[src/rtl/tiny_control_unit_if.sv]
// Instruction/data memory handshake bundle for tiny_control_unit.
// master = control unit side, slave = memory side.
interface tiny_control_unit_if #(
    parameter int PC_BITS = 8
);
    logic [PC_BITS-1:0] imem_addr;
    logic               imem_req;
    logic               imem_ack;
    logic [15:0]        imem_data;
    logic               dmem_req;
    logic               dmem_we;
    logic               dmem_ack;

    modport master (
        output imem_addr, imem_req, dmem_req, dmem_we,
        input  imem_ack, imem_data, dmem_ack
    );

    modport slave (
        input  imem_addr, imem_req, dmem_req, dmem_we,
        output imem_ack, imem_data, dmem_ack
    );
endinterface

[src/rtl/tiny_control_unit.sv]
// Sequencer/decoder for the 16-bit TinyCPU datapath: fetch, decode, branches and memory handshakes.
// Optional illegal-opcode trap is enabled by defining TINY_CU_ILLEGAL_TRAP_EN.
module tiny_control_unit #(
    parameter int         BITS    = 16,
    parameter int         PC_BITS = 8,
    parameter logic [3:0] G_ADD   = 4'b0010,
    parameter logic [3:0] G_PASSA = 4'b0000
) (
    input  logic                clk,
    input  logic                rst_n,
    input  logic                run,
    tiny_control_unit_if.master memBus,
    output logic                LoadEnable,
    output logic [1:0]          ASelect,
    output logic [1:0]          BSelect,
    output logic [1:0]          DestinationSelect,
    output logic [BITS-1:0]     ConstantIn,
    output logic                MBSelect,
    output logic                MDSelect,
    output logic                MFSelect,
    output logic [3:0]          GSelect,
    output logic [1:0]          HSelect,
    input  logic                statZ,
    input  logic                statN,
    input  logic [BITS-1:0]     jump_target,
    output logic                halted,
    output logic                illegal
);

    typedef enum logic [2:0] {IDLE, FETCH, EXEC, MEM, HALT} cuState_e;

    localparam logic [3:0] OP_ALU   = 4'd1;
    localparam logic [3:0] OP_ADDI  = 4'd2;
    localparam logic [3:0] OP_SHIFT = 4'd3;
    localparam logic [3:0] OP_LD    = 4'd4;
    localparam logic [3:0] OP_ST    = 4'd5;
    localparam logic [3:0] OP_LDI   = 4'd6;
    localparam logic [3:0] OP_BZ    = 4'd7;
    localparam logic [3:0] OP_BN    = 4'd8;
    localparam logic [3:0] OP_JMP   = 4'd9;
    localparam logic [3:0] OP_HALT  = 4'd15;

    localparam logic [PC_BITS-1:0] PC_STEP = PC_BITS'(1);

    cuState_e           state;
    logic [PC_BITS-1:0] pc;
    logic [15:0]        ir;
    logic               imemReq;
    logic               dmemReq;
    logic               dmemWe;
    logic               haltedReg;

    logic [3:0]         opcode;
    logic [5:0]         imm6;
    logic [PC_BITS-1:0] branchOffset;
    logic               branchTaken;
    logic               writesInExec;
    logic               unusedJumpBits;

    assign opcode       = ir[15:12];
    assign imm6         = ir[5:0];
    assign branchOffset = {{(PC_BITS-6){imm6[5]}}, imm6};
    assign branchTaken  = ((opcode == OP_BZ) && statZ) || ((opcode == OP_BN) && statN);
    assign writesInExec = (opcode == OP_ALU) || (opcode == OP_ADDI) ||
                          (opcode == OP_SHIFT) || (opcode == OP_LDI);

    // Only the low PC_BITS of AddressOut form a jump target.
    assign unusedJumpBits = ^jump_target[BITS-1:PC_BITS];

`ifdef TINY_CU_ILLEGAL_TRAP_EN
    logic illegalReg;
    logic isIllegal;
    assign isIllegal = (opcode >= 4'd10) && (opcode <= 4'd14);
    assign illegal   = illegalReg;
`else
    assign illegal = 1'b0;
`endif

    always_ff @(posedge clk or negedge rst_n) begin
        if (!rst_n) begin
            state      <= IDLE;
            pc         <= '0;
            ir         <= '0;
            imemReq    <= 1'b0;
            dmemReq    <= 1'b0;
            dmemWe     <= 1'b0;
            haltedReg  <= 1'b0;
`ifdef TINY_CU_ILLEGAL_TRAP_EN
            illegalReg <= 1'b0;
`endif
        end else begin
            case (state)
                IDLE: begin
                    if (run) begin
                        state   <= FETCH;
                        imemReq <= 1'b1;
                    end
                end
                FETCH: begin
                    if (memBus.imem_ack) begin
                        ir      <= memBus.imem_data;
                        pc      <= pc + PC_STEP;
                        imemReq <= 1'b0;
                        state   <= EXEC;
                    end
                end
                EXEC: begin
                    // Most opcodes return straight to fetch; the cases below override that.
                    state   <= FETCH;
                    imemReq <= 1'b1;
                    case (opcode)
                        OP_LD, OP_ST: begin
                            state   <= MEM;
                            imemReq <= 1'b0;
                            dmemReq <= 1'b1;
                            dmemWe  <= (opcode == OP_ST);
                        end
                        OP_BZ, OP_BN: begin
                            if (branchTaken) pc <= pc + branchOffset;
                        end
                        OP_JMP: pc <= jump_target[PC_BITS-1:0];
                        OP_HALT: begin
                            state     <= HALT;
                            imemReq   <= 1'b0;
                            haltedReg <= 1'b1;
                        end
`ifdef TINY_CU_ILLEGAL_TRAP_EN
                        default: begin
                            if (isIllegal) begin
                                state      <= HALT;
                                imemReq    <= 1'b0;
                                haltedReg  <= 1'b1;
                                illegalReg <= 1'b1;
                            end
                        end
`else
                        default: ;
`endif
                    endcase
                end
                MEM: begin
                    if (memBus.dmem_ack) begin
                        state   <= FETCH;
                        dmemReq <= 1'b0;
                        dmemWe  <= 1'b0;
                        imemReq <= 1'b1;
                    end
                end
                HALT: ;
                default: begin
                    state   <= IDLE;
                    imemReq <= 1'b0;
                    dmemReq <= 1'b0;
                    dmemWe  <= 1'b0;
                end
            endcase
        end
    end

    // Mux/function selects are only driven while an instruction is in flight.
    always_comb begin
        GSelect  = '0;
        HSelect  = '0;
        MBSelect = 1'b0;
        MDSelect = 1'b0;
        MFSelect = 1'b0;
        if ((state == EXEC) || (state == MEM)) begin
            case (opcode)
                OP_ALU:   GSelect = imm6[3:0];
                OP_ADDI: begin
                    GSelect  = G_ADD;
                    MBSelect = 1'b1;
                end
                OP_SHIFT: begin
                    MFSelect = 1'b1;
                    HSelect  = imm6[1:0];
                end
                OP_LD:    MDSelect = 1'b1;
                OP_LDI: begin
                    MFSelect = 1'b1;
                    MBSelect = 1'b1;
                end
                OP_BZ, OP_BN: GSelect = G_PASSA;
                default: ;
            endcase
        end
    end

    // A load writes back only in the ack cycle, so the write-enable follows dmem_ack directly.
    assign LoadEnable = ((state == EXEC) && writesInExec) ||
                        ((state == MEM) && (opcode == OP_LD) && memBus.dmem_ack);

    assign ASelect           = ir[9:8];
    assign BSelect           = ir[7:6];
    assign DestinationSelect = ir[11:10];
    assign ConstantIn        = {{(BITS-6){imm6[5]}}, imm6};

    assign memBus.imem_addr = pc;
    assign memBus.imem_req  = imemReq;
    assign memBus.dmem_req  = dmemReq;
    assign memBus.dmem_we   = dmemWe;
    assign halted           = haltedReg;

endmodule
[src/flat_wrapper.sv]
// flat-port wrapper written by rule: the top's interface ports become plain ports
module tiny_control_unit_flat 
#(
    parameter int         BITS    = 16,
    parameter int         PC_BITS = 8,
    parameter logic [3:0] G_ADD   = 4'b0010,
    parameter logic [3:0] G_PASSA = 4'b0000
)
  (clk, rst_n, run, LoadEnable, ASelect, BSelect, DestinationSelect, ConstantIn, MBSelect, MDSelect, MFSelect, GSelect, HSelect, statZ, statN, jump_target, halted, illegal, memBus_imem_addr, memBus_imem_req, memBus_dmem_req, memBus_dmem_we, memBus_imem_ack, memBus_imem_data, memBus_dmem_ack);
  tiny_control_unit_if #(.PC_BITS(PC_BITS)) memBus_i ();
  input  logic clk;
  input  logic rst_n;
  input  logic run;
  output logic LoadEnable;
  output logic [1:0] ASelect;
  output logic [1:0] BSelect;
  output logic [1:0] DestinationSelect;
  output logic [BITS-1:0] ConstantIn;
  output logic MBSelect;
  output logic MDSelect;
  output logic MFSelect;
  output logic [3:0] GSelect;
  output logic [1:0] HSelect;
  input  logic statZ;
  input  logic statN;
  input  logic [BITS-1:0] jump_target;
  output logic halted;
  output logic illegal;
  output wire logic [$bits(memBus_i.imem_addr)-1:0] memBus_imem_addr;
  output wire logic [$bits(memBus_i.imem_req)-1:0] memBus_imem_req;
  output wire logic [$bits(memBus_i.dmem_req)-1:0] memBus_dmem_req;
  output wire logic [$bits(memBus_i.dmem_we)-1:0] memBus_dmem_we;
  input wire logic [$bits(memBus_i.imem_ack)-1:0] memBus_imem_ack;
  input wire logic [$bits(memBus_i.imem_data)-1:0] memBus_imem_data;
  input wire logic [$bits(memBus_i.dmem_ack)-1:0] memBus_dmem_ack;
  assign memBus_imem_addr = memBus_i.imem_addr;
  assign memBus_imem_req = memBus_i.imem_req;
  assign memBus_dmem_req = memBus_i.dmem_req;
  assign memBus_dmem_we = memBus_i.dmem_we;
  assign memBus_i.imem_ack = memBus_imem_ack;
  assign memBus_i.imem_data = memBus_imem_data;
  assign memBus_i.dmem_ack = memBus_dmem_ack;
  tiny_control_unit #(.BITS(BITS), .PC_BITS(PC_BITS), .G_ADD(G_ADD), .G_PASSA(G_PASSA)) u_core (.clk(clk), .rst_n(rst_n), .run(run), .memBus(memBus_i), .LoadEnable(LoadEnable), .ASelect(ASelect), .BSelect(BSelect), .DestinationSelect(DestinationSelect), .ConstantIn(ConstantIn), .MBSelect(MBSelect), .MDSelect(MDSelect), .MFSelect(MFSelect), .GSelect(GSelect), .HSelect(HSelect), .statZ(statZ), .statN(statN), .jump_target(jump_target), .halted(halted), .illegal(illegal));
endmodule
[config.mk]
export PLATFORM = ihp-sg13g2
export DESIGN_NAME = tiny_control_unit_flat
export DESIGN_NICKNAME = d
export VERILOG_FILES = /design/src/rtl/tiny_control_unit_if.sv /design/src/rtl/tiny_control_unit.sv /design/src/flat_wrapper.sv
export SDC_FILE = /design/constraint.sdc
export NUM_CORES = 1
export LEC_CHECK = 0
export BUFFER_PORTS_ARGS = -buffer_cell sg13g2_buf_2
export CORE_UTILIZATION = 52
export CTS_CLUSTER_DIAMETER = 120
export DETAILED_ROUTE_END_ITERATION = 7
export PLACE_DENSITY = 0.82
export SLEW_MARGIN = 15
export SYNTH_ARGS = -nofsm -noshare
export SYNTH_HDL_FRONTEND = slang
export SYNTH_SLANG_ARGS = --single-unit
[constraint.sdc]
create_clock -name clk -period 1.4 [get_ports clk]
set_input_delay 0.07 -clock clk [delete_from_list [all_inputs] [get_ports clk]]
set_output_delay 0.07 -clock clk [all_outputs]
set_load 0.02 [all_outputs]
==> impl_metrics.csv, run 1 <==
group,metric,value,unit
sta,finalCritPeriodShare,91.3,%
sta,final.min_clock_period,1.28,ns
finish,final_common_cell,"buf_2",
place,port_buffers,74,
setup_path,cp.arrival,1.37,ns
setup_path,worstSetupStartpointType,"flop",
sta,fmax,0.782,GHz
yosys,avgSynthCellArea,14.6,sq um
clock_tree,path_clk_slew,0.04,ns
detailed_routing,vias,2027,
setup_path,ff2ff_setup_slack,0.12,ns
yosys,postSynthCellCount,266,
setup_path,crit_type,"reg -> reg",
finish,final_cell_mix,"buf_2 (76), buf_1 (31), dfrbpq_1 (31), nor2_1 (27), o21ai_1 (23)",
clock_tree,cts_tree,"built",
global_route,grt_pass1_wl,12.7,mm
die,row_count,22,
finish,diodes,0,
detailed_routing,drt-wirelength-per-cell,23.1,um
job,cap_violations,0,
die,initial_core_util,54.4,%
sta,rsz0062_at_grt,"true",
detailed_routing,routed_wl,8.10,mm
power_and_ir_drop,power.total,4.88,mW
power_and_ir_drop,leakagePower,176,nW
global_route,grt_usage,7.80,%
setup_path,endpoint_kind,"flop",
detailed_routing,postRouteAntennaNets,0,
detailed_routing,top_layer,"Metal4",
sta,final_max_slew_viol_count,0,
detailed_routing,wl_metal3,3.79,mm
global_route,grt_pass1_vias,2106,
yosys,syn-cell-area,0.00389,sq mm
detailed_routing,wl_metal2,4.14,mm
place,gp_congestion,0.530,
sta,setup_viol,0,
power_and_ir_drop,vdd_ir_drop_max,0.0104,V
finish,num-nets-final,390,
die,core_area,0.00715,sq mm
die,dieArea,0.0148,sq mm
setup_path,cp_max_fo,7,
sta,hold_ws,0.0144,ns
yosys,synth-seq-cells,31,
sta,tightest_slew,0.340,ns
die,die_y,121,um
yosys,synth.distinct_cells,33,
detailed_routing,wl_metal4,172,um
sta,fin_skew,0.00616,ns
setup_path,required,1.49,ns
clock_tree,root_buffer,"buf_4",
sta,slew_headroom,86.4,%
clock_tree,cts_buffers,9,
detailed_routing,firstDrtPassIters,4,
detailed_routing,first_iter_violations,129,
sta,hold_viol_final,0,
yosys,postSynthNetCount,305,
detailed_routing,vias_per_cell,5.79,
global_route,antenna_found_initial,0,
die,die_w,121,um
clock_tree,clockBufferDepth,2,
clock_tree,clock-sinks,31,
sta,drv_fanout,0,
finish,drive_gt1_share,27.4,%
power_and_ir_drop,powerDensity,1040,mW/mm^2
global_route,grt_max_degree,9,
clock_tree,clk_latency,0.22,ns
status,status,"finished clean",
sta,final.setup.tns,0,ns
die,pin_count,84,
yosys,ys_seq_area_share,39.1,%
die,nWellTaps,0,
finish,area_growth,20.8,%
place,dp_hpwl,6.45,mm
clock_tree,h-tree-depth,3,
global_route,grt-ovfl-total,0,
min_path,hp-class,"in -> reg",
detailed_routing,drcViolationCount,0,
yosys,ys_warn_count,1,
-- path summary, 6_finish.rpt --
path | from | end | cells past startpoint
max | u_core.ir[14] | u_core.memBus.imem_addr[1] | 7
min | memBus_imem_data[13] | u_core.ir[13] | 3
max reg2reg | u_core.ir[14] | u_core.memBus.imem_addr[1] | 7
min reg2reg | u_core.halted | u_core.halted | 1
max in group asynchronous | rst_n | u_core.ir[15] | 3
min in group asynchronous | rst_n | u_core.halted | 1
-- repair_timing --
item,in CTS,in global routing
hold endpoints to repair,1,0
hold buffers,1,0
resized for setup,1,6
setup buffers,0,2
pin swaps,0,2
endpoints found under the setup margin,3,15
-- layer usage --
metal	up-vias	global-route usage (%)
Metal5	-	0
Metal4	0	0
Metal2	899	19.0
Metal1	1094	-
Metal3	34	12.9
-- power by group --
| part | internal (mW) | switching (mW) | total [mW] |
|---|---|---|---|
| clock | 0.237 | 0.212 | 0.449 |
| sequential | 1.75 | 0.269 | 2.02 |
| combinational | 1.09 | 1.32 | 2.42 |
-- cell type report --
class	instances	area, sq um
Sequential cell	31	1520
Tie cell	1	7.26
Clock inverter	1	5.44
Multi-Input combinational cell	189	2040
Clock buffer	9	131
Inverter	11	59.9
Timing Repair Buffer	108	931
Fill cell	392	2450
-- cell families (layout without fill, tap and decap cells) --
group,count (synthesis),count (layout),share of synthesized area (%)
AOI/OAI and AO/OA,53,53,13.5
other,1,1,0.187
xor gates and xnor gates,10,10,3.73
muxes,21,21,9.80
and+or+nand+nor,105,105,24.6
buffers and inverters,45,129,9.15
DFF,31,31,39.1
-- stage by stage --
step	util (%)	std cells	setup WS (ns)	area, sq um
after floorplan	-	266	0.192	3890
after global placement	62.8	337	0.140	4490
after detailed placement	62.8	337	0.0960	4490
after CTS	65.1	348	0.0495	4650
after global routing	65.7	350	0.000140	4700
final	65.7	350	0.121	4700
-- synthesized netlist by cell type --
library cell	number	share of area, %
nor3_1	12	2.8
a21o_1	4	1.3
or2_1	1	0.23
and2_1	9	2.1
xor2_1	4	1.5
buf_1	26	4.9
nand4_1	3	0.84
and4_1	3	1.1
xnor2_1	6	2.2
nand2b_1	6	1.4
nor4_1	2	0.56
a22oi_1	7	2.0
a21oi_1	16	3.7
nor2_1	27	5.0
nor3_2	3	1.3
o21ai_1	23	5.4
and3_1	3	0.98
a221oi_1	3	1.1
nand3_1	7	1.6
dfrbpq_1	31	39
nand2_2	1	0.28
tielo	1	0.19
nor2b_1	5	1.2
buf_2	5	1.2
nand2_1	17	3.2
or4_1	1	0.37
mux2_1	21	9.8
buf_8	2	1.2
buf_4	1	0.37
inv_1	11	1.5
nor2b_2	1	0.33
or3_1	3	0.98
nand3b_1	1	0.33
-- registers in the layout (all words and copies together), names as in the netlist --
name,flops
u_core.ir,16
u_core.memBus.dmem_we,1
u_core.memBus.imem_addr,8
u_core.halted,1
u_core.memBus.dmem_req,1
u_core.memBus.imem_req,1
u_core.state,3
-- worst max-delay path, cell delays in order, from the launching register on --
cell and delay (ns):
dfrbpq_1 0.21, nor2b_2 0.13, nand4_1 0.16, a21o_1 0.22
buf_1 0.14, nand2_1 0.12, o21ai_1 0.07, a22oi_1 0.10
Note: power is estimated with default switching activity, not from simulation.
==> run 2: changes to the inputs <==
HOLD_SLACK_MARGIN = 0.06   (was default)
==> run 2 against run 1 <==
Net effect:
- register-to-register slack barely moved
- fmax down 0.30%
- utilization up 3.9 points
- flip-flop and latch count stayed put
- largest cell class unchanged
- sequential share of layout area shrank 1.8 points
- sequential power hardly changed
- final area increased by 5.9%
- clock power hardly changed
- critical path depth decreased by 1
- worst hold slack improved by 0.081 ns
- total power increased by 0.92%
- global-route usage increased by 0.46 points
==> impl_metrics.csv, run 2 (same netlist as run 1, synthesis figures left out) <==
group,metric,value,unit
status,status,"finished clean",
setup_path,endpoint_kind,"flop",
sta,final.setup.tns,0,ns
global_route,grt-ovfl-total,0,
detailed_routing,drcViolationCount,0,
detailed_routing,postRouteAntennaNets,0,
finish,num-nets-final,407,
sta,rsz0062_at_grt,"true",
clock_tree,clock-sinks,31,
die,row_count,22,
finish,final_common_cell,"buf_2",
detailed_routing,drt-wirelength-per-cell,23.3,um
die,core_area,0.00715,sq mm
setup_path,cp_max_fo,4,
job,cap_violations,0,
detailed_routing,first_iter_violations,139,
finish,design_area,0.00498,sq mm
clock_tree,clk_latency,0.22,ns
die,nWellTaps,0,
setup_path,startpoint,"u_core.ir[14]",
min_path,hp-class,"in -> reg",
place,port_buffers,74,
power_and_ir_drop,power.total,4.93,mW
setup_path,required,1.50,ns
clock_tree,cts_buffers,9,
setup_path,worstSetupStartpointType,"flop",
detailed_routing,routed_wl,8.56,mm
sta,final_max_slew_viol_count,0,
die,initial_core_util,54.4,%
sta,slew_headroom,86.1,%
clock_tree,cts_tree,"built",
setup_path,rr_startpoint,"u_core.ir[14]",
setup_path,crit_type,"reg -> reg",
global_route,grt_usage,8.26,%
sta,hold_ws,0.0952,ns
clock_tree,h-tree-depth,3,
sta,fmax,0.780,GHz
detailed_routing,vias,2113,
setup_path,cp.arrival,1.38,ns
global_route,grt_max_degree,9,
min_path,hold_start,"jump_target[5]",
place,gp_congestion,0.530,
global_route,grt_pass1_vias,2183,
detailed_routing,firstDrtPassIters,4,
finish,area_growth,28.0,%
sta,final.min_clock_period,1.28,ns
sta,hold_viol_final,0,
sta,drv_fanout,0,
die,pin_count,84,
sta,tightest_slew,0.349,ns
power_and_ir_drop,vdd_ir_drop_max,0.00950,V
finish,regMostFlops,"u_core.ir",
detailed_routing,vias_per_cell,5.76,
clock_tree,root_buffer,"buf_4",
sta,fin_skew,0.00660,ns
finish,drive_gt1_share,26.2,%
clock_tree,path_clk_slew,0.04,ns
power_and_ir_drop,powerDensity,991,mW/mm^2
place,dp_hpwl,6.45,mm
global_route,grt_pass1_wl,13.5,mm
finish,diodes,0,
global_route,antenna_found_initial,0,
sta,setup_viol,0,
finish,largest_reg_flops,16,
finish,final_cell_mix,"buf_2 (76), buf_1 (31), dfrbpq_1 (31), nor2_1 (27), o21ai_1 (23)",
die,die_y,121,um
die,die_w,121,um
sta,finalCritPeriodShare,91.6,%
power_and_ir_drop,leakagePower,167,nW
place,placed_area,0.00449,sq mm
clock_tree,clockBufferDepth,2,
die,dieArea,0.0148,sq mm
-- run 2: cell types whose count changed in the layout (fill, tap and decap cells not counted) --
cell	delta
dlygate4sd3_1	+17
-- run 2: stage by stage --
stage	instances	util, %	worst slack [ns]
2_1_floorplan	266	-	0.192
3_3_place_gp	337	62.8	0.140
3_5_place_dp	337	62.8	0.0960
4_1_cts	365	69.0	0.0495
5_1_grt	367	69.6	0.000140
6_report	367	69.6	0.117
-- run 2: worst paths after layout --
kind / endpoint / slack, ns / depth (start not counted)
worst max-delay path: u_core.memBus.imem_addr[6] / 0.12 / 6
worst min-delay path: u_core.memBus.imem_addr[5] / 0.1 / 4
worst max register to register: u_core.memBus.imem_addr[6] / 0.12 / 6
worst min register to register: u_core.halted / 0.29 / 1
max in group asynchronous: u_core.ir[14] / 0.57 / 4
min in group asynchronous: u_core.halted / 0.43 / 2
-- run 2: layer usage --
layer,vias to the layer above,GRT usage (%),routed length [um]
Metal1,1128,-,-
Metal2,947,20.9,4530
Metal3,38,13.0,3830
Metal4,0,0,205
Metal5,-,0,0
-- run 2: repair_timing --
action | in CTS | in global routing
setup buffers | 0 | 2
gates resized for setup | 1 | 6
endpoints found under the hold margin | 19 | 0
setup endpoints to repair | 3 | 15
pin swaps | 0 | 2
hold buffers | 18 | 0
-- run 2: worst max-delay path, cell delays in order, from the launching register on --
cell	delay [ns]
dfrbpq_1	0.21
nor2b_2	0.13
nand4_1	0.16
a21oi_1	0.25
o21ai_1	0.11
a221oi_1	0.16
and3_1	0.14
-- run 2: cell type report --
cell class | instances | area [sq um]
clock inverter | 1 | 5.44
tie | 1 | 7.26
multi-input combinational | 189 | 2040
clock buffer | 9 | 131
sequential | 31 | 1520
inverter | 11 | 59.9
timing repair buffer | 125 | 1210
fill | 364 | 2170
-- run 2: power breakdown --
group	internal (mW)	total (mW)	switching (mW)
sequential	1.75	2.02	0.272
combinational	1.12	2.46	1.34
clock	0.237	0.450	0.213
total	3.11	4.93	1.82
